`src/rtl/chess_clock_pkg.sv`:
```
// Shared types and constants for the chess clock controller.
package chess_clock_pkg;

  localparam int unsigned DIGIT_W   = 4;
  localparam int unsigned DIGIT_CNT = 8;

  localparam int unsigned DIG_P1_MT = 0;
  localparam int unsigned DIG_P1_MU = 1;
  localparam int unsigned DIG_P1_ST = 2;
  localparam int unsigned DIG_P1_SU = 3;
  localparam int unsigned DIG_P2_MT = 4;
  localparam int unsigned DIG_P2_MU = 5;
  localparam int unsigned DIG_P2_ST = 6;
  localparam int unsigned DIG_P2_SU = 7;

  localparam logic [DIGIT_CNT-1:0] BLANK_P1 = 8'h0F;
  localparam logic [DIGIT_CNT-1:0] BLANK_P2 = 8'hF0;

  typedef enum logic [2:0] {
    ST_IDLE  = 3'd0,
    ST_RUN1  = 3'd1,
    ST_RUN2  = 3'd2,
    ST_PAUSE = 3'd3,
    ST_DONE  = 3'd4
  } state_e;

  typedef logic [DIGIT_W-1:0] bcd_t;

  // One BCD digit down-step, wrapping 0 to the given top value.
  function automatic bcd_t bcd_dec(input bcd_t d, input bcd_t top);
    return (d == '0) ? top : bcd_t'(d - 4'd1);
  endfunction

endpackage

```
`src/rtl/chess_clock_ctrl_bcd_mmss_down.sv`:
```
// mm:ss BCD down-counter for one player; saturates at 00:00.
module bcd_mmss_down
  import chess_clock_pkg::*;
#(
  parameter int unsigned START_MIN = 5,
  parameter int unsigned START_SEC = 0
) (
  input  logic clk,
  input  logic rst,
  input  logic ce,
  input  logic load,
  input  logic dec,
  output bcd_t m_tens,
  output bcd_t m_units,
  output bcd_t s_tens,
  output bcd_t s_units,
  output logic zero,
  output logic last_sec
);

  localparam bcd_t R_MT = bcd_t'(START_MIN / 10);
  localparam bcd_t R_MU = bcd_t'(START_MIN % 10);
  localparam bcd_t R_ST = bcd_t'(START_SEC / 10);
  localparam bcd_t R_SU = bcd_t'(START_SEC % 10);

  bcd_t mt_q, mu_q, st_q, su_q;
  bcd_t mt_d, mu_d, st_d, su_d;

  assign zero     = (mt_q == '0) && (mu_q == '0) && (st_q == '0) && (su_q == '0);
  assign last_sec = (mt_q == '0) && (mu_q == '0) && (st_q == '0) && (su_q == 4'd1);

  // Reload or borrow-chained decrement of the four digits.
  always_comb begin
    mt_d = mt_q;
    mu_d = mu_q;
    st_d = st_q;
    su_d = su_q;
    if (ce) begin
      if (load) begin
        mt_d = R_MT;
        mu_d = R_MU;
        st_d = R_ST;
        su_d = R_SU;
      end else if (dec && !zero) begin
        su_d = bcd_dec(su_q, 4'd9);
        if (su_q == '0) begin
          st_d = bcd_dec(st_q, 4'd5);
          if (st_q == '0) begin
            mu_d = bcd_dec(mu_q, 4'd9);
            if (mu_q == '0) begin
              mt_d = bcd_dec(mt_q, 4'd9);
            end
          end
        end
      end
    end
  end

  // Digit registers, reset to the reload time.
  always_ff @(posedge clk or posedge rst) begin
    if (rst) begin
      mt_q <= R_MT;
      mu_q <= R_MU;
      st_q <= R_ST;
      su_q <= R_SU;
    end else begin
      mt_q <= mt_d;
      mu_q <= mu_d;
      st_q <= st_d;
      su_q <= su_d;
    end
  end

  assign m_tens  = mt_q;
  assign m_units = mu_q;
  assign s_tens  = st_q;
  assign s_units = su_q;

endmodule

```
`src/rtl/chess_clock_ctrl.sv`:
```
// Two-player chess clock: game FSM, blink control and per-player counters.
module chess_clock_ctrl
  import chess_clock_pkg::*;
#(
  parameter int unsigned START_MIN = 5,
  parameter int unsigned START_SEC = 0
) (
  input  logic                         CLK,
  input  logic                         CLR,
  input  logic                         CE,
  input  logic                         TICK,
  input  logic                         btn_p1,
  input  logic                         btn_p2,
  input  logic                         btn_pause,
  input  logic                         btn_rst,
  output logic [DIGIT_CNT*DIGIT_W-1:0] digits,
  output logic [DIGIT_CNT-1:0]         blank,
  output logic [2:0]                   state,
  output logic                         timeout_p1,
  output logic                         timeout_p2
);

  state_e state_q, state_d;
  state_e saved_q, saved_d;
  logic   to1_q, to1_d, to2_q, to2_d;
  logic [DIGIT_CNT-1:0] blank_q, blank_d;

  logic load, dec1, dec2;
  logic p1_zero, p1_last, p2_zero, p2_last;
  bcd_t p1_mt, p1_mu, p1_st, p1_su;
  bcd_t p2_mt, p2_mu, p2_st, p2_su;

  bcd_mmss_down #(.START_MIN(START_MIN), .START_SEC(START_SEC)) u_p1 (
    .clk(CLK), .rst(CLR), .ce(CE), .load(load), .dec(dec1),
    .m_tens(p1_mt), .m_units(p1_mu), .s_tens(p1_st), .s_units(p1_su),
    .zero(p1_zero), .last_sec(p1_last)
  );

  bcd_mmss_down #(.START_MIN(START_MIN), .START_SEC(START_SEC)) u_p2 (
    .clk(CLK), .rst(CLR), .ce(CE), .load(load), .dec(dec2),
    .m_tens(p2_mt), .m_units(p2_mu), .s_tens(p2_st), .s_units(p2_su),
    .zero(p2_zero), .last_sec(p2_last)
  );

  // Next-state: game reset beats timeout beats pause beats player buttons.
  always_comb begin
    state_d = state_q;
    saved_d = saved_q;
    to1_d   = to1_q;
    to2_d   = to2_q;
    blank_d = blank_q;
    load    = 1'b0;
    dec1    = 1'b0;
    dec2    = 1'b0;
    if (CE) begin
      if (btn_rst) begin
        state_d = ST_IDLE;
        saved_d = ST_RUN1;
        to1_d   = 1'b0;
        to2_d   = 1'b0;
        blank_d = '0;
        load    = 1'b1;
      end else begin
        case (state_q)
          ST_IDLE: begin
            if (btn_p1 && !btn_p2)      state_d = ST_RUN2;
            else if (btn_p2 && !btn_p1) state_d = ST_RUN1;
          end
          ST_RUN1: begin
            dec1 = TICK;
            if (p1_zero || (TICK && p1_last)) begin
              state_d = ST_DONE;
              to1_d   = 1'b1;
            end else if (btn_pause) begin
              state_d = ST_PAUSE;
              saved_d = ST_RUN1;
            end else if (btn_p1) begin
              state_d = ST_RUN2;
            end
          end
          ST_RUN2: begin
            dec2 = TICK;
            if (p2_zero || (TICK && p2_last)) begin
              state_d = ST_DONE;
              to2_d   = 1'b1;
            end else if (btn_pause) begin
              state_d = ST_PAUSE;
              saved_d = ST_RUN2;
            end else if (btn_p2) begin
              state_d = ST_RUN1;
            end
          end
          ST_PAUSE: begin
            if (btn_pause) begin
              state_d = saved_q;
              blank_d = '0;
            end else if (TICK) begin
              blank_d = blank_q ^ ((saved_q == ST_RUN1) ? BLANK_P1 : BLANK_P2);
            end
          end
          ST_DONE: begin
            if (TICK) blank_d = blank_q ^ (to1_q ? BLANK_P1 : BLANK_P2);
          end
          default: state_d = ST_IDLE;
        endcase
      end
    end
  end

  // Control registers.
  always_ff @(posedge CLK or posedge CLR) begin
    if (CLR) begin
      state_q <= ST_IDLE;
      saved_q <= ST_RUN1;
      to1_q   <= 1'b0;
      to2_q   <= 1'b0;
      blank_q <= '0;
    end else begin
      state_q <= state_d;
      saved_q <= saved_d;
      to1_q   <= to1_d;
      to2_q   <= to2_d;
      blank_q <= blank_d;
    end
  end

  // Pack registered counter digits into the display bus.
  always_comb begin
    digits = '0;
    digits[DIG_P1_MT*DIGIT_W +: DIGIT_W] = p1_mt;
    digits[DIG_P1_MU*DIGIT_W +: DIGIT_W] = p1_mu;
    digits[DIG_P1_ST*DIGIT_W +: DIGIT_W] = p1_st;
    digits[DIG_P1_SU*DIGIT_W +: DIGIT_W] = p1_su;
    digits[DIG_P2_MT*DIGIT_W +: DIGIT_W] = p2_mt;
    digits[DIG_P2_MU*DIGIT_W +: DIGIT_W] = p2_mu;
    digits[DIG_P2_ST*DIGIT_W +: DIGIT_W] = p2_st;
    digits[DIG_P2_SU*DIGIT_W +: DIGIT_W] = p2_su;
  end

  assign blank      = blank_q;
  assign state      = state_q;
  assign timeout_p1 = to1_q;
  assign timeout_p2 = to2_q;

endmodule

```
`config.mk`:
```
export PLATFORM = asap7
export DESIGN_NAME = chess_clock_ctrl
export DESIGN_NICKNAME = d
export VERILOG_FILES = /design/src/rtl/chess_clock_pkg.sv /design/src/rtl/chess_clock_ctrl_bcd_mmss_down.sv /design/src/rtl/chess_clock_ctrl.sv
export SDC_FILE = /design/constraint.sdc
export NUM_CORES = 1
export LEC_CHECK = 0
export BUFFER_PORTS_ARGS = -buffer_cell BUFx2_ASAP7_75t_R
export CORE_ASPECT_RATIO = 1.25
export CORE_MARGIN = 0.75
export CORE_UTILIZATION = 40
export CORNER = WC
export DETAILED_ROUTE_END_ITERATION = 10
export GPL_ROUTABILITY_DRIVEN = 0
export RECOVER_POWER = 50
export SETUP_SLACK_MARGIN = 15.0
export SLEW_MARGIN = 20
export SYNTH_ARGS = -nofsm -noshare
export SYNTH_HDL_FRONTEND = slang
export SYNTH_SLANG_ARGS = --single-unit
```
`constraint.sdc`:
```
# times in ps, capacitances in fF
create_clock -name CLK -period 390 [get_ports CLK]
set_input_delay 39 -clock CLK [delete_from_list [all_inputs] [get_ports CLK]]
set_output_delay 39 -clock CLK [all_outputs]
set_load 1 [all_outputs]
```
# Yosys cells after proc, flatten, opt, wreduce, memory -nomap -nowiden
# Index checks and enable logic that the tools add are counted.
word_totals:
  wordCells: 171
  regBits: 48
  input_bits: 8
  output_inout_bits: 45
op_classes:
  n_addsub: 8
  mux: 74
  bitwise: 2
  n_eq_ne: 18
  reduce_logical: 56
op_table:
  columns: ["operator", "count"]
  rows:
  - ["4-bit 2-to-1 mux", 36]
  - ["8-bit 2-to-1 mux", 6]
  - ["3-bit 2-to-1 mux", 15]
  - ["4-bit logical NOT", 8]
  - ["4-bit by 1-bit subtractor with 4-bit output, second input constant", 8]
  - ["2-bit nonzero test", 12]
  - ["3-bit != test, second input constant", 6]
  - ["8-bit case mux with 2 select lines", 1]
  - ["8-bit bitwise XOR", 2]
  - ["3-bit case mux with 5 select lines", 1]
  - ["1-bit logical AND", 14]
  - ["1-bit 2-to-1 mux", 14]
  - ["3-bit AND reduction", 4]
  - ["4-bit AND reduction", 3]
  - ["6-bit AND reduction", 2]
  - ["5-bit != test, second input constant", 2]
  - ["5-bit AND reduction", 2]
  - ["4-bit by 1-bit == test with 1-bit output, second input constant", 2]
  - ["4-bit != test, second input constant", 2]
  - ["3-bit by 1-bit == test with 1-bit output, second input constant", 2]
  - ["3-bit by 2-bit == test with 1-bit output, second input constant", 2]
  - ["3-bit case mux with 2 select lines", 1]
  - ["3-bit nonzero test", 2]
  - ["1-bit logical NOT", 4]
  - ["5 further kinds", 7]

# Depth between registers and ports, before layout
# Gate-level depths: netlist of the first run.
logic_depth:
  ltp_word: 9
  ltp_mapped: 8
  depth_no_buf: 5

# Hierarchy
# Synthesis of the first run repeated with hierarchy kept, for this count alone.
hier_totals:
  cells_unflattened: 390
  area_unflattened_um2: 50.286
modules_own_cells:
  columns: ["module", "cells_each", "n_inst", "area_each_um2", "seq_area_each_um2"]
  rows:
  - ["bcd_mmss_down (u_p1)", 139, 1, 17.511, 6.065]
  - ["chess_clock_ctrl", 131, 1, 17.219, 5.686]
  - ["bcd_mmss_down (u_p2)", 120, 1, 15.557, 6.065]

# Worst setup path after synthesis of the first run
# No wires, ideal clock.
synth_path:
  path_type: "register to register"
  startpoint: "register u_p1.st_q[0] (netlist: u_p1.s_tens[0])"
  endpoint: "register u_p1.mu_q[1] (netlist: u_p1.m_units[1])"
  setup_ps: 34.0
  path_slack_ps: -32.9
  t_arrival_ps: 388.9
  period_less_slack_ps: 422.9
  path_buffers: 0
  path_stages_with_launch: 6
  required_time_ps: 356.0
  path_cell_list: "DFFASRHQNx1 -> AND4x1 -> AND5x1 -> AO21x1 -> AND3x1 -> OA21x2"
synth_between:
  elab_chain_cells: 7
  elab_cells_between_ends: 8
  classes_between: "reduce/logical (8)"
synth_lines:
  columns: ["element", "line_no", "text"]
  rows:
  - ["from (decl)", "chess_clock_ctrl_bcd_mmss_down.sv:26", "bcd_t mt_q, mu_q, st_q, su_q;"]
  - ["from (signal assigned)", "chess_clock_ctrl_bcd_mmss_down.sv:69", "st_q <= st_d;"]
  - ["4-bit logical NOT *", "chess_clock_ctrl_bcd_mmss_down.sv:29, chess_clock_ctrl_bcd_mmss_down.sv:48", null]
  - ["1-bit logical AND (2 in a row)", "chess_clock_ctrl_bcd_mmss_down.sv:29", "assign zero = (mt_q == '0) && (mu_q == '0) && (st_q == '0) && (su_q == '0);"]
  - ["1-bit logical NOT", "chess_clock_ctrl_bcd_mmss_down.sv:44", "end else if (dec && !zero) begin"]
  - ["1-bit logical AND", "chess_clock_ctrl_bcd_mmss_down.sv:44", null]
  - ["2-bit nonzero test (no source line)", null, null]
  - ["4-bit AND reduction (no source line) *", null, null]
  - ["to (signal assigned)", "chess_clock_ctrl_bcd_mmss_down.sv:68", "mu_q <= mu_d;"]
  - ["to (decl)", "chess_clock_ctrl_bcd_mmss_down.sv:26", null]
# Every way passes the cells marked *; elsewhere a longest branch is shown, timed or not.
# A chain may end at the register's enable or synchronous reset.

# Worst setup path after layout of the first run
layout_path:
  startpoint: "register state_q[1] (netlist: state[1])"
  endpoint: "register state_q[0] (netlist: state[0])"
layout_between:
  elab_chain_cells: 3
  elab_cells_between_ends: 13
  classes_between: "eq/ne (9); mux (2); reduce/logical (2)"
layout_lines:
  columns: ["element", "line_no", "text"]
  rows:
  - ["from (decl)", "chess_clock_ctrl.sv:23", "state_e state_q, state_d;"]
  - ["from (signal assigned)", "chess_clock_ctrl.sv:119", "state_q <= state_d;"]
  - ["3-bit by 2-bit == test with 1-bit output, or another cell as far along", "chess_clock_ctrl.sv:64", "case (state_q)"]
  - ["5-bit != test (no source line), or another cell as far along", null, null]
  - ["6-bit AND reduction (no source line) or 3-bit 2-to-1 mux (tied branches)", null, null]
# Parallel ways exist; a longest one is shown, timed or not.

==> results.md, run 1 <==
Placed design:
- The final HPWL from detailed placement is 754 um.
- The total instance count after detailed placement is 554.
- Input and output buffers added on the ports amount to 52.

Synth:
- After technology mapping, the gate count stands at 329.
- The count of unique library cells instantiated by Yosys is 39.
- In this run the cell area of the synthesized design comes to 44.15 um^2.
- The adder-cell share of the synthesized area is 0.
- The cell taking the most area after synthesis is DFFASRHQNx1.
- Ranked by instance count, the synthesized netlist is headed by INVx1 (52), DFFASRHQNx1 (47), AND3x1 (24).
- The share of synthesized area in the top cell type comes to 0.4036.
- Yosys instantiated no cell more often than INVx1.
- Yosys attributes the largest share of cell area to DFFASRHQNx1 (40%), INVx1 (5.2%), AND3x1 (4.8%).
- The share of flip-flops with an asynchronous set or reset after synthesis is 1.000.
- The post-synthesis register bit count is 47.
- Of the total synthesized cell area, the portion taken by AND, OR, NAND and NOR gates is 0.2619.
- The count of synthesis-stage warnings from yosys is 1.
- Of the total synthesized cell area, the portion taken by XOR and XNOR cells is 0.01453.
- In the synthesized netlist the dominant register cell turns out to be DFFASRHQNx1.
- The compound-gate portion of the synthesized area is 0.2279.
- For this run, the register share of the synthesized area comes to 0.4036.
- By area, the combinational part of the netlist is dominated by simple AND/OR/NAND/NOR gates.
- The average instance in the mapped netlist occupies 0.1342 um^2.

Hold path:
- The type of the worst min-delay path is primary input to register.

Critical path:
- Data on the critical path arrives at its endpoint at 454 ps.
- The largest delay contributor family on the critical path is compound AO/OA/AOI/OAI gates.
- Traced cell by cell, the critical path runs through BUFx3 > OR3x1 > OA31x2 > OA211x2 > AND4x1 > AOI21x1.
- Together, buffers and inverters on the worst path number 1.
- The critical path class is register to register.
- On the critical path, the stage with the largest delay is an instance of DFFASRHQNx1.
- The worst setup path is launched from a register.
- The data required time at the worst endpoint is 445 ps.
- Of all nets on the critical path, the largest fanout is 4.
- The sort of element at the end of the critical path is a register.
- In this design, the stage delay of the slowest critical-path cell is 118 ps.

Die:
- The number of cell rows is 43.
- The y dimension of the die is 13.25 um.
- The die area is 144.3 um^2.
- The count of boundary I/O pins is 53.
- The area inside the core boundary is 108.5 um^2.
- For this configuration, the core starts out at a cell density of 0.4070.
- The floorplan step set the die width to 10.90 um.

Power and ir drop:
- The peak supply drop is 3.994 mV.
- The power density of the placed cells is 8793 nW/um^2.
- For this design the static power due to leakage is 691.2 nW.

Timing:
- On the final layout, the worst hold slack is 38.29 ps.
- At the pin with the least slew margin, the transition time is 295.1 ps.
- Once routing completed, OpenROAD measured the worst setup slack at -9.451 ps.
- Between clock sinks in the finished design, the worst skew comes to 6.032 ps.
- The max-slew violation count is 0.
- Of the available clock period, the critical path in the final layout requires 1.024.
- The highest attainable clock frequency is 2503 MHz.
- The hold violation total from the final report came to 0.
- Setup repair after global routing could not meet its margin everywhere.
- The routed design could run at a clock period as short as 399.5 ps.
- Summed over all failing endpoints, the final setup total negative slack is -39.16 ps.
- The number of failing setup endpoints in the final timing report is 10.
- The worst pin sits at a relative slew slack of 0.07769.

Clock network:
- The H-tree depth is 2.
- Clock latency on the worst-skew pair, taken at its later pin, is 84 ps.
- The clock tree from TritonCTS is done.
- The maximum count of clock buffers along a single path is 2.
- The number of clock sinks seen by CTS is 47.
- The clock tree root driver cell is BUFx4.
- The clock-pin transition on the worst setup and hold timing paths is 42 ps.
- Counting the buffers created by CTS gives 5.

Route:
- The count of unresolved DRC violations after routing is 0.
- The count of vias placed by the detailed router is 3760.
- The average wire length per cell after detail routing is 1.739 um.
- The antenna violation net count after detailed routing is 0.
- In the routed layout, each cell is associated on average with a via count of 6.416.
- In this run, the number of DRC markers left after iteration 0 of detailed routing was 84.
- The number of iterations in the first detailed-routing pass is 4.
- The final routed wirelength across all metal layers is 1019 um.

GRT:
- The maximum number of pins on one net before global-route repair is 21.
- The wire length of the first global-routing pass is 1665 um.
- The total routing resource utilization after global routing is 0.08678.
- Global routing finished with a remaining overflow of 0.
- The via count of the first global-routing pass came to 3576.

Run status:
- The run finished, with violations left.
- The final reports fail on setup timing.

Cells and area:
- The layout has 635 filler cells.
- The final net count is 507.
- Excluding fillers, the count of instances in the completed layout stands at 586.
- The share of post-route cells with drive strength above 1 is 0.4400.
- Relative to the synthesized area, the layout overhead comes to 36.30%.
- The count of antenna diodes in the layout is 0.

Run:
- The max capacitance violation total is 0.
cell families (layout without fill, tap and decap cells):
family	count (synthesis)	count (layout)
AOI/OAI and AO/OA	87	88
xor gates and xnor gates	4	4
buffers and inverters	74	198
DFF	47	47
other	1	47
and+or+nand+nor	116	116
registers in the layout, indices dropped and copies added, names as in the netlist:
| signal | count |
|---|---|
| u_p2.s_tens | 4 |
| u_p1.s_units | 4 |
| u_p2.m_tens | 4 |
| u_p2.m_units | 4 |
| saved_q | 2 |
| u_p1.m_tens | 4 |
| timeout_p1 | 1 |
| blank | 8 |
| u_p1.s_tens | 4 |
| u_p1.m_units | 4 |
| u_p2.s_units | 4 |
| state | 3 |
| timeout_p2 | 1 |
final cells by class:
class	count	area (um^2)	area share
repair buffers	136	10.79	0.1793
multi-input cells	208	23.62	0.3925
clock inverters	1	0.07290	0.001212
inverters	54	2.420	0.04022
well taps	86	2.508	0.04168
tie cells	47	2.056	0.03417
clock buffers	7	0.8894	0.01478
flip-flops and latches	47	17.82	0.2961
placed cells by master, fill, tap and decap left out, drive strengths merged:
master,netlist,routed
INV,54,55
NOR2,6,6
AND4,18,18
OA21,16,16
AND5,5,5
AO21,22,22
XNOR2,3,3
AOI21,13,13
OR4,7,7
AO22,2,2
XOR2,1,1
OA31,3,4
AO32,7,7
OR3,11,11
NAND3,6,6
OR2,6,6
DFFASRHQN,47,47
AND2,11,11
AND3,25,25
AO221,3,3
BUF,20,143
NAND2,19,19
TIEHI,1,47
OAI21,8,8
OR5,2,2
AO211,1,1
AOI211,3,3
OA211,7,7
OAI22,2,2
path summary, 6_finish.rpt:
path | slack, ps | endpoint | startpoint | cells after the start
max | -9 | state[0]$_DFFE_PP0P_ | state[1]$_DFFE_PP0P_ | 6
min | 38 | state[2]$_DFFE_PP0P_ | btn_p2 | 4
max reg2reg | -9 | state[0]$_DFFE_PP0P_ | state[1]$_DFFE_PP0P_ | 6
min reg2reg | 83 | blank[2]$_DFFE_PP0P_ | blank[2]$_DFFE_PP0P_ | 1
max in group asynchronous | 147 | u_p2.s_tens[3]$_DFFE_PP0P_ | CLR | 4
min in group asynchronous | 50 | u_p1.m_units[3]$_DFFE_PP0P_ | CLR | 3
per-layer routing:
layer / wire length, um / vias to the layer above / track usage
M7: 0 / - / 0
M6: 0 / 0 / 0
M5: 26 / 0 / 0.02309
M4: 81 / 34 / 0.01895
M3: 554 / 203 / 0.1953
M2: 357 / 2080 / 0.1805
M1: - / 1443 / -
power breakdown:
part           switching [W]  total (W)  internal (W)
clock              0.0000363  0.0000705     0.0000342
sequential         0.0000205   0.000151      0.000130
combinational       0.000150   0.000308      0.000157
what timing repair did:
item	CTS	global route
hold buffers	1	0
cloned	1	0
gates resized for setup	20	3
hold endpoints to repair	13	0
setup buffers	11	11
setup endpoints to repair	26	35
pin swaps	21	17
tightest hold or removal path, delay by kind of cell:
| family | cells | cell delay [ps] |
|---|---|---|
| AO/OA/AOI/OAI | 1 | 35 |
| buffers and inverters | 1 | 26 |
| AND/OR/NAND/NOR | 2 | 50 |
metrics by stage:
stage                     setup WS, ps    util  cell area, um^2   power, W
final                           -9.451  0.5548            60.17  0.0005291
after detailed placement        -15.93  0.5204            56.44  0.0004285
after global routing            -14.19  0.5548            60.17  0.0005515
after CTS                       -4.050  0.5467            59.30  0.0005215
after global placement          -13.76  0.5204            56.44  0.0004268
after floorplan                 -22.28       -            47.05  0.0003477
No activity file was read; power rests on OpenSTA's default activity.
==> run 2, diff against run 1 <==
--- a/config.mk
+++ b/config.mk
@@ -13,7 +13,6 @@
 export DETAILED_ROUTE_END_ITERATION = 10
 export GPL_ROUTABILITY_DRIVEN = 0
 export RECOVER_POWER = 50
-export SETUP_SLACK_MARGIN = 15.0
 export SLEW_MARGIN = 20
 export SYNTH_ARGS = -nofsm -noshare
 export SYNTH_HDL_FRONTEND = slang
==> results.md, run 2 (synthesis gave the netlist of run 1 again) <==
Die:
- The die area is 144.3 um^2 (unchanged).
- The y dimension of the die is 13.25 um (unchanged).
- The starting density of the core was 0.4070 (unchanged).
- The area inside the core boundary was 108.5 um^2 (unchanged).
- The number of cell rows is 43 (unchanged).
- The width of the die is 10.90 um (unchanged).
- The count of boundary I/O pins came to 53 (unchanged).

Run:
- The max capacitance violation total is 0 (unchanged).

Cells and area:
- The sequential cell area in the final layout is 17.82 um^2 (unchanged).
- The area used by multi-input combinational logic is 23.79 um^2 (+0.74%).
- The most common library cell in the layout ignoring fill and taps is BUFx2.
- The share of post-route cells with drive strength above 1 is 0.4280 (-0.01201).
- In the layout the commonest cells are BUFx2 (119), INVx1 (51), DFFASRHQNx1 (47), TIEHIx1 (47), AND3x1 (22).
- The fill cell total of the finished layout is 615 (-3.1%).
- The flip-flop count of the largest register, all copies and words added was 8 (unchanged).
- The final net count is 500 (-1.4%).
- Relative to the synthesized area, the layout overhead comes to 34.48%.
- The count of antenna diodes in the layout is 0 (unchanged).

Power and ir drop:
- The peak supply drop is 3.523 mV (-12%).
- The final total power is 0.0005126 W (-3.1%).
- The power density of the placed cells is 8634 nW/um^2 (-1.8%).
- The leakage power total is 666.5 nW (-3.6%).

Critical path:
- Walking the worst path, the cells encountered are BUFx6f > OR3x1 > OA31x2 > OA211x2 > NAND2x2 > OA21x2.
- The critical-path cell with the highest stage delay is DFFASRHQNx1.
- The logic depth of the worst register-to-register path was 6 (unchanged).
- The endpoint of the worst-slack reg-to-reg timing path is state[2]$_DFFE_PP0P_.
- The maximum fanout along the worst path was 8 (+4).
- The worst-case register-to-register setup slack is -3 ps (+6 ps).
- The arrival time at the worst endpoint came to 453 ps (about the same).
- The peak per-stage delay on the critical path is 116 ps (-2 ps).
- Tracing the worst setup path back leads to its startpoint at state[1]$_DFFE_PP0P_.
- The startpoint identified for the worst register-to-register timing path is state[1]$_DFFE_PP0P_.
- The sort of element at the end of the critical path is a register.
- The type of origin of the critical path is a register.
- The setup path with the least slack is of type register to register.
- The data required time at the worst endpoint is 449 ps (+5 ps).

Timing:
- The max-slew violation count came to 0 (unchanged).
- The post-route clock skew is 5.250 ps (-0.7815 ps).
- The post-route minimum period is 393.5 ps (-5.987 ps).
- The hold violation total from the final report is 0 (unchanged).
- The highest attainable clock frequency is 2542 MHz (+1.5%).
- Setup repair after global routing could not meet its margin everywhere.
- The worst hold slack is 38.07 ps (-0.2183 ps).
- The total negative setup slack is -15.09 ps (+24.07 ps).
- The slew at the pin closest to its max-slew limit came to 292.0 ps (-3.100 ps).
- The share of the clock period used by the worst path is 1.009 (-0.01535).
- The final setup slack of the worst path was -3.464 ps (+5.987 ps).
- The normalized max-slew margin is 0.08738 (+0.009688).
- The number of failing setup endpoints in the final timing report is 6 (-4).

Clock network:
- The TritonCTS buffer count is 5 (unchanged).
- The clock insertion delay at the later pin of the skew report is 83 ps (about the same).
- The number of clock sinks seen by CTS is 47 (unchanged).
- The clock-pin transition on the worst setup and hold timing paths is 37 ps (-5 ps).
- TritonCTS built the clock tree.
- The maximum count of clock buffers along a single path was 2 (unchanged).
- The H-tree depth is 2 (unchanged).
- CTS placed an instance of BUFx4 at the clock tree root.

Run status:
- The final reports fail on setup timing.
- The run finished, with violations left.

GRT:
- The via count of the first global-routing pass came to 3564 (-0.34%).
- The global-route congestion overflow total came to 0 (unchanged).
- The maximum number of pins on one net before global-route repair is 21 (unchanged).
- The total routing resource utilization after global routing is 0.08793 (+0.001156).
- The wire length of the first global-routing pass is 1667 um (+0.12%).

Hold path:
- The depth of the worst hold-timing path is 4 (unchanged).
- The worst hold path belongs to the class primary input to register.
- The worst-case hold path end point is state[2]$_DFFE_PP0P_.
- The startpoint identified for the worst hold timing path is btn_p2.

Route:
- The number of iterations in the first detailed-routing pass is 4 (unchanged).
- The count of unresolved DRC violations after routing came to 0 (unchanged).
- The final routed wirelength across all metal layers is 1020 um (about the same).
- The antenna violation net count after detailed routing is 0 (unchanged).
- The average wire length per cell after detail routing is 1.762 um (+1.3%).
- The count of vias placed by the detailed router is 3714 (-1.2%).
- The number of vias per cell came to 6.415 (about the same).
- The DRC marker count from the first detailed-route iteration is 71 (-15%).

Placed design:
- The final HPWL from detailed placement is 769.1 um (+2.0%).
- The number of input and output port buffers inserted is 52 (unchanged).
-- run 2: cell count changes in the layout (fill, tap and decap cells not counted), sizes merged --
cell,previous run,this run
BUF,143,137
INV,55,54
-- run 2: repair_timing --
action | in CTS | in global routing
hold buffers | 1 | 0
endpoints found under the setup margin | 15 | 20
setup buffers | 6 | 4
endpoints found under the hold margin | 14 | 0
gates resized for setup | 7 | 8
pin swaps | 6 | 13
gates cloned | 1 | 0
-- run 2: critical path, delay by kind of cell, from the launching register on --
family	cells	cell delay [ps]
buffers and inverters	1	44
flip-flops	1	116
AND/OR/NAND/NOR	2	71
AO/OA/AOI/OAI	3	138
-- run 2: per-stage QoR --
stage | std cells | util | setup slack (ps) | instance area [um^2]
final | 579 | 0.5474 | -3.464 | 59.37
after global routing | 579 | 0.5474 | -12.90 | 59.37
after CTS | 575 | 0.5403 | -2.166 | 58.60
after detailed placement | 559 | 0.5235 | -8.000 | 56.77
after global placement | 559 | 0.5235 | -1.813 | 56.77
after floorplan | 375 | - | -22.28 | 47.02
-- run 2: how the worst max path moves through the flow --
stage,slack [ps],endpoint,depth (start not counted)
after global routing,-13,u_p2.s_tens[1]$_DFFE_PP0P_,6
after global placement,-2,state[1]$_DFFE_PP0P_,6
after floorplan,-22,u_p2.m_tens[2]$_DFFE_PP0P_,8
after detailed placement,-8,state[1]$_DFFE_PP0P_,6
after CTS,-2,state[2]$_DFFE_PP0P_,6
final,-3,state[2]$_DFFE_PP0P_,6
-- run 2: where the power goes --
part	internal, W	switching, W	leakage (nW)
combinational	0.000145	0.000147	553
clock	0.0000336	0.0000346	15.8
sequential	0.000130	0.0000210	97.9
-- run 2: per-layer routing --
| metal | global-route usage | up-vias | wire [um] |
|---|---|---|---|
| M1 | - | 1427 | - |
| M2 | 0.1883 | 2069 | 370 |
| M3 | 0.1924 | 181 | 549 |
| M4 | 0.01950 | 37 | 74 |
| M5 | 0.02452 | 0 | 26 |
| M6 | 0 | 0 | 0 |
| M7 | 0 | - | 0 |
-- run 2: cell type report --
type,count,area share
Tap cell,86,0.04224
Inverter,54,0.04052
Multi-Input combinational cell,208,0.4008
Timing Repair Buffer,129,0.1660
Clock buffer,8,0.01572
Sequential cell,47,0.3001
Tie cell,47,0.03463
==> run 3, diff against run 2 <==
--- a/config.mk
+++ b/config.mk
@@ -8,10 +8,11 @@
 export BUFFER_PORTS_ARGS = -buffer_cell BUFx2_ASAP7_75t_R
 export CORE_ASPECT_RATIO = 1.25
 export CORE_MARGIN = 0.75
-export CORE_UTILIZATION = 40
+export CORE_UTILIZATION = 52
 export CORNER = WC
 export DETAILED_ROUTE_END_ITERATION = 10
 export GPL_ROUTABILITY_DRIVEN = 0
+export PLACE_DENSITY = 0.78
 export RECOVER_POWER = 50
 export SLEW_MARGIN = 20
 export SYNTH_ARGS = -nofsm -noshare
==> results.md, run 3 (synthesis gave the netlist of run 1 again) <==
Run status:
- The final reports fail on slew limit, setup timing.
- The run finished, with violations left.

Hold path:
- In this run the most critical hold path is launched from CE.
- The type of the worst min-delay path is primary input to register.
- The depth of the worst hold-timing path is 3 (-1).

Timing:
- The number of failing setup endpoints in the final timing report was 14 (+8).
- The post-route clock skew is 11.12 ps (+5.867 ps).
- The share of the clock period used by the worst path is 1.037 (+0.02802).
- The total negative setup slack is -128.3 ps (-113.2 ps).
- The max-slew violation count is 24 (+24).
- The post-route minimum period is 404.4 ps (+10.93 ps).
- The normalized max-slew margin is -0.06372 (-0.1511).
- The final setup slack of the worst path is -14.39 ps (-10.93 ps).
- Setup repair after global routing could not meet its margin everywhere.
- The slew at the pin closest to its max-slew limit is 340.4 ps (+48.35 ps).
- The hold violation total from the final report is 0 (unchanged).
- The highest attainable clock frequency is 2473 MHz (-2.7%).

Critical path:
- The arrival time at the worst endpoint is 466 ps (+14 ps).
- The critical path class is register to register.
- The worst setup path is captured at a register.
- The maximum fanout along the worst path is 8 (unchanged).
- The logic depth of the worst register-to-register path is 6 (unchanged).
- The data required time at the worst endpoint is 452 ps (+3 ps).
- In this run the critical register-to-register path is launched from state[0]$_DFFE_PP0P_.
- The type of origin of the critical path is a register.
- The launching instance or port of the critical path is state[0]$_DFFE_PP0P_.

Clock network:
- The H-tree depth is 2 (unchanged).
- The clock insertion delay at the later pin of the skew report was 87 ps (+4 ps).
- The maximum count of clock buffers along a single path came to 2 (unchanged).
- The clock-pin transition on the worst setup and hold timing paths was 68 ps (+31 ps).
- The TritonCTS buffer count is 5 (unchanged).
- TritonCTS built the clock tree.
- The tree is rooted in a BUFx2.
- The number of clock sinks seen by CTS is 47 (unchanged).

Route:
- The number of vias per cell is 6.616 (+3.1%).
- The antenna violation net count after detailed routing was 0 (unchanged).
- The average wire length per cell after detail routing is 1.715 um (-2.6%).
- The count of unresolved DRC violations after routing is 0 (unchanged).
- The count of vias placed by the detailed router is 3738 (+0.65%).
- The wire length on M3 is 520 um (-5.3%).
- The wire length the detailed router placed on M2 came to 328 um (-11%).
- The final routed wirelength across all metal layers is 969 um (-5.0%).
- The number of iterations in the first detailed-routing pass was 4 (unchanged).
- The DRC marker count from the first detailed-route iteration is 65 (-8.5%).
- The total length of routed M4 wires is 90 um (+22%).

Die:
- The width of the die is 9.741 um (-11%).
- The y dimension of the die was 11.80 um (-11%).
- The die area is 115.0 um^2 (-20%).
- The area inside the core boundary is 82.00 um^2 (-24%).
- The count of boundary I/O pins is 53 (unchanged).
- The number of cell rows was 37 (-14%).
- The starting density of the core came to 0.5384 (+0.1314).

Power and ir drop:
- The peak supply drop is 3.247 mV (-7.8%).
- The power density of the placed cells is 8497 nW/um^2 (-1.6%).
- The leakage power total came to 652.9 nW (-2.0%).

Cells and area:
- The share of post-route cells with drive strength above 1 is 0.4277 (about the same).
- The most common library cell in the layout ignoring fill and taps is BUFx2.
- The count of antenna diodes in the layout is 0 (unchanged).
- The number of cells in the finished layout apart from fillers came to 565 (-2.4%).
- The top cell types in the final layout, fill and taps aside, are BUFx2 (124), INVx1 (51), DFFASRHQNx1 (47), TIEHIx1 (47), AND3x1 (22).
- The area growth from synthesis to layout is 32.40%.
- The final net count is 499 (-0.20%).
- The flip-flop count of the largest register, all copies and words added is 8 (unchanged).

GRT:
- The total routing resource utilization after global routing is 0.1010 (+0.01308).
- The global-route congestion overflow total is 0 (unchanged).
- The wire length of the first global-routing pass came to 1517 um (-9.0%).
- The via count of the first global-routing pass is 3454 (-3.1%).
- The maximum number of pins on one net before global-route repair came to 24 (+14%).

Placed design:
- The total instance count after detailed placement is 544 (-2.7%).
- The worst slack after detailed placement came to -4.909 ps (+3.091 ps).
- The final HPWL from detailed placement is 730.1 um (-5.1%).
- The number of input and output port buffers inserted is 52 (unchanged).

Run:
- The max capacitance violation total is 0 (unchanged).
-- run 3: changes by cell type in the layout (fill, tap and decap cells not counted), sizes merged --
cell,previous run,this run
BUF,137,134
INV,54,55
-- run 3: worst paths after layout --
path	endpoint	slack, ps
setup / recovery	state[1]$_DFFE_PP0P_	-14
hold / removal	timeout_p1$_DFFE_PP0P_	24
setup reg to reg	state[1]$_DFFE_PP0P_	-14
hold reg to reg	blank[3]$_DFFE_PP0P_	83
max in group asynchronous	state[0]$_DFFE_PP0P_	128
min in group asynchronous	u_p1.m_units[3]$_DFFE_PP0P_	56
-- run 3: repair_timing --
action | in CTS | in global routing
endpoints found under the setup margin | 15 | 26
setup buffers | 3 | 9
hold endpoints to repair | 16 | 0
cloned | 0 | 1
pin swaps | 9 | 15
resized for setup | 3 | 11
hold buffers | 1 | 0
-- run 3: area by class of cell --
class,instances,area [um^2]
multi-input cells,208,23.79
fillers,437,23.55
flip-flops and latches,47,17.82
repair buffers,128,9.710
inverters,54,2.406
well taps,74,2.158
tie cells,47,2.056
clock buffers,6,0.4374
clock inverters,1,0.07290
-- run 3: power by group --
part | internal (W) | total, W | switching, W
clock network | 0.0000132 | 0.0000490 | 0.0000358
logic | 0.000146 | 0.000296 | 0.000149
registers | 0.000130 | 0.000152 | 0.0000216
total | 0.000289 | 0.000497 | 0.000207
-- run 3: routing by layer --
metal,part of all wire,vias up,global-route usage
M1,-,1425,-
M2,0.34,2037,0.2085
M3,0.54,239,0.2288
M4,0.093,37,0.02322
M5,0.031,0,0.02826
M6,0,0,0
M7,0,-,0
-- run 3: worst max-delay path, cell delays in order, from the launching register on --
cell and delay (ps):
DFFASRHQNx1 124, BUFx6f 47, OR3x1 48, OA31x2 37, OA211x2 67, NAND2x2 24
OA21x2 35
-- run 3: metrics by stage --
stage	cell area (um^2)	total power [W]	hold WS, ps	util
after global placement	56.07	0.0004236	84.03	0.6839
final	58.45	0.0004967	24.49	0.7128
after CTS	56.96	0.0004810	7.368	0.6947
after floorplan	47.02	0.0003469	80.91	-
after global routing	58.45	0.0005156	19.57	0.7128
after detailed placement	56.07	0.0004275	84.80	0.6839
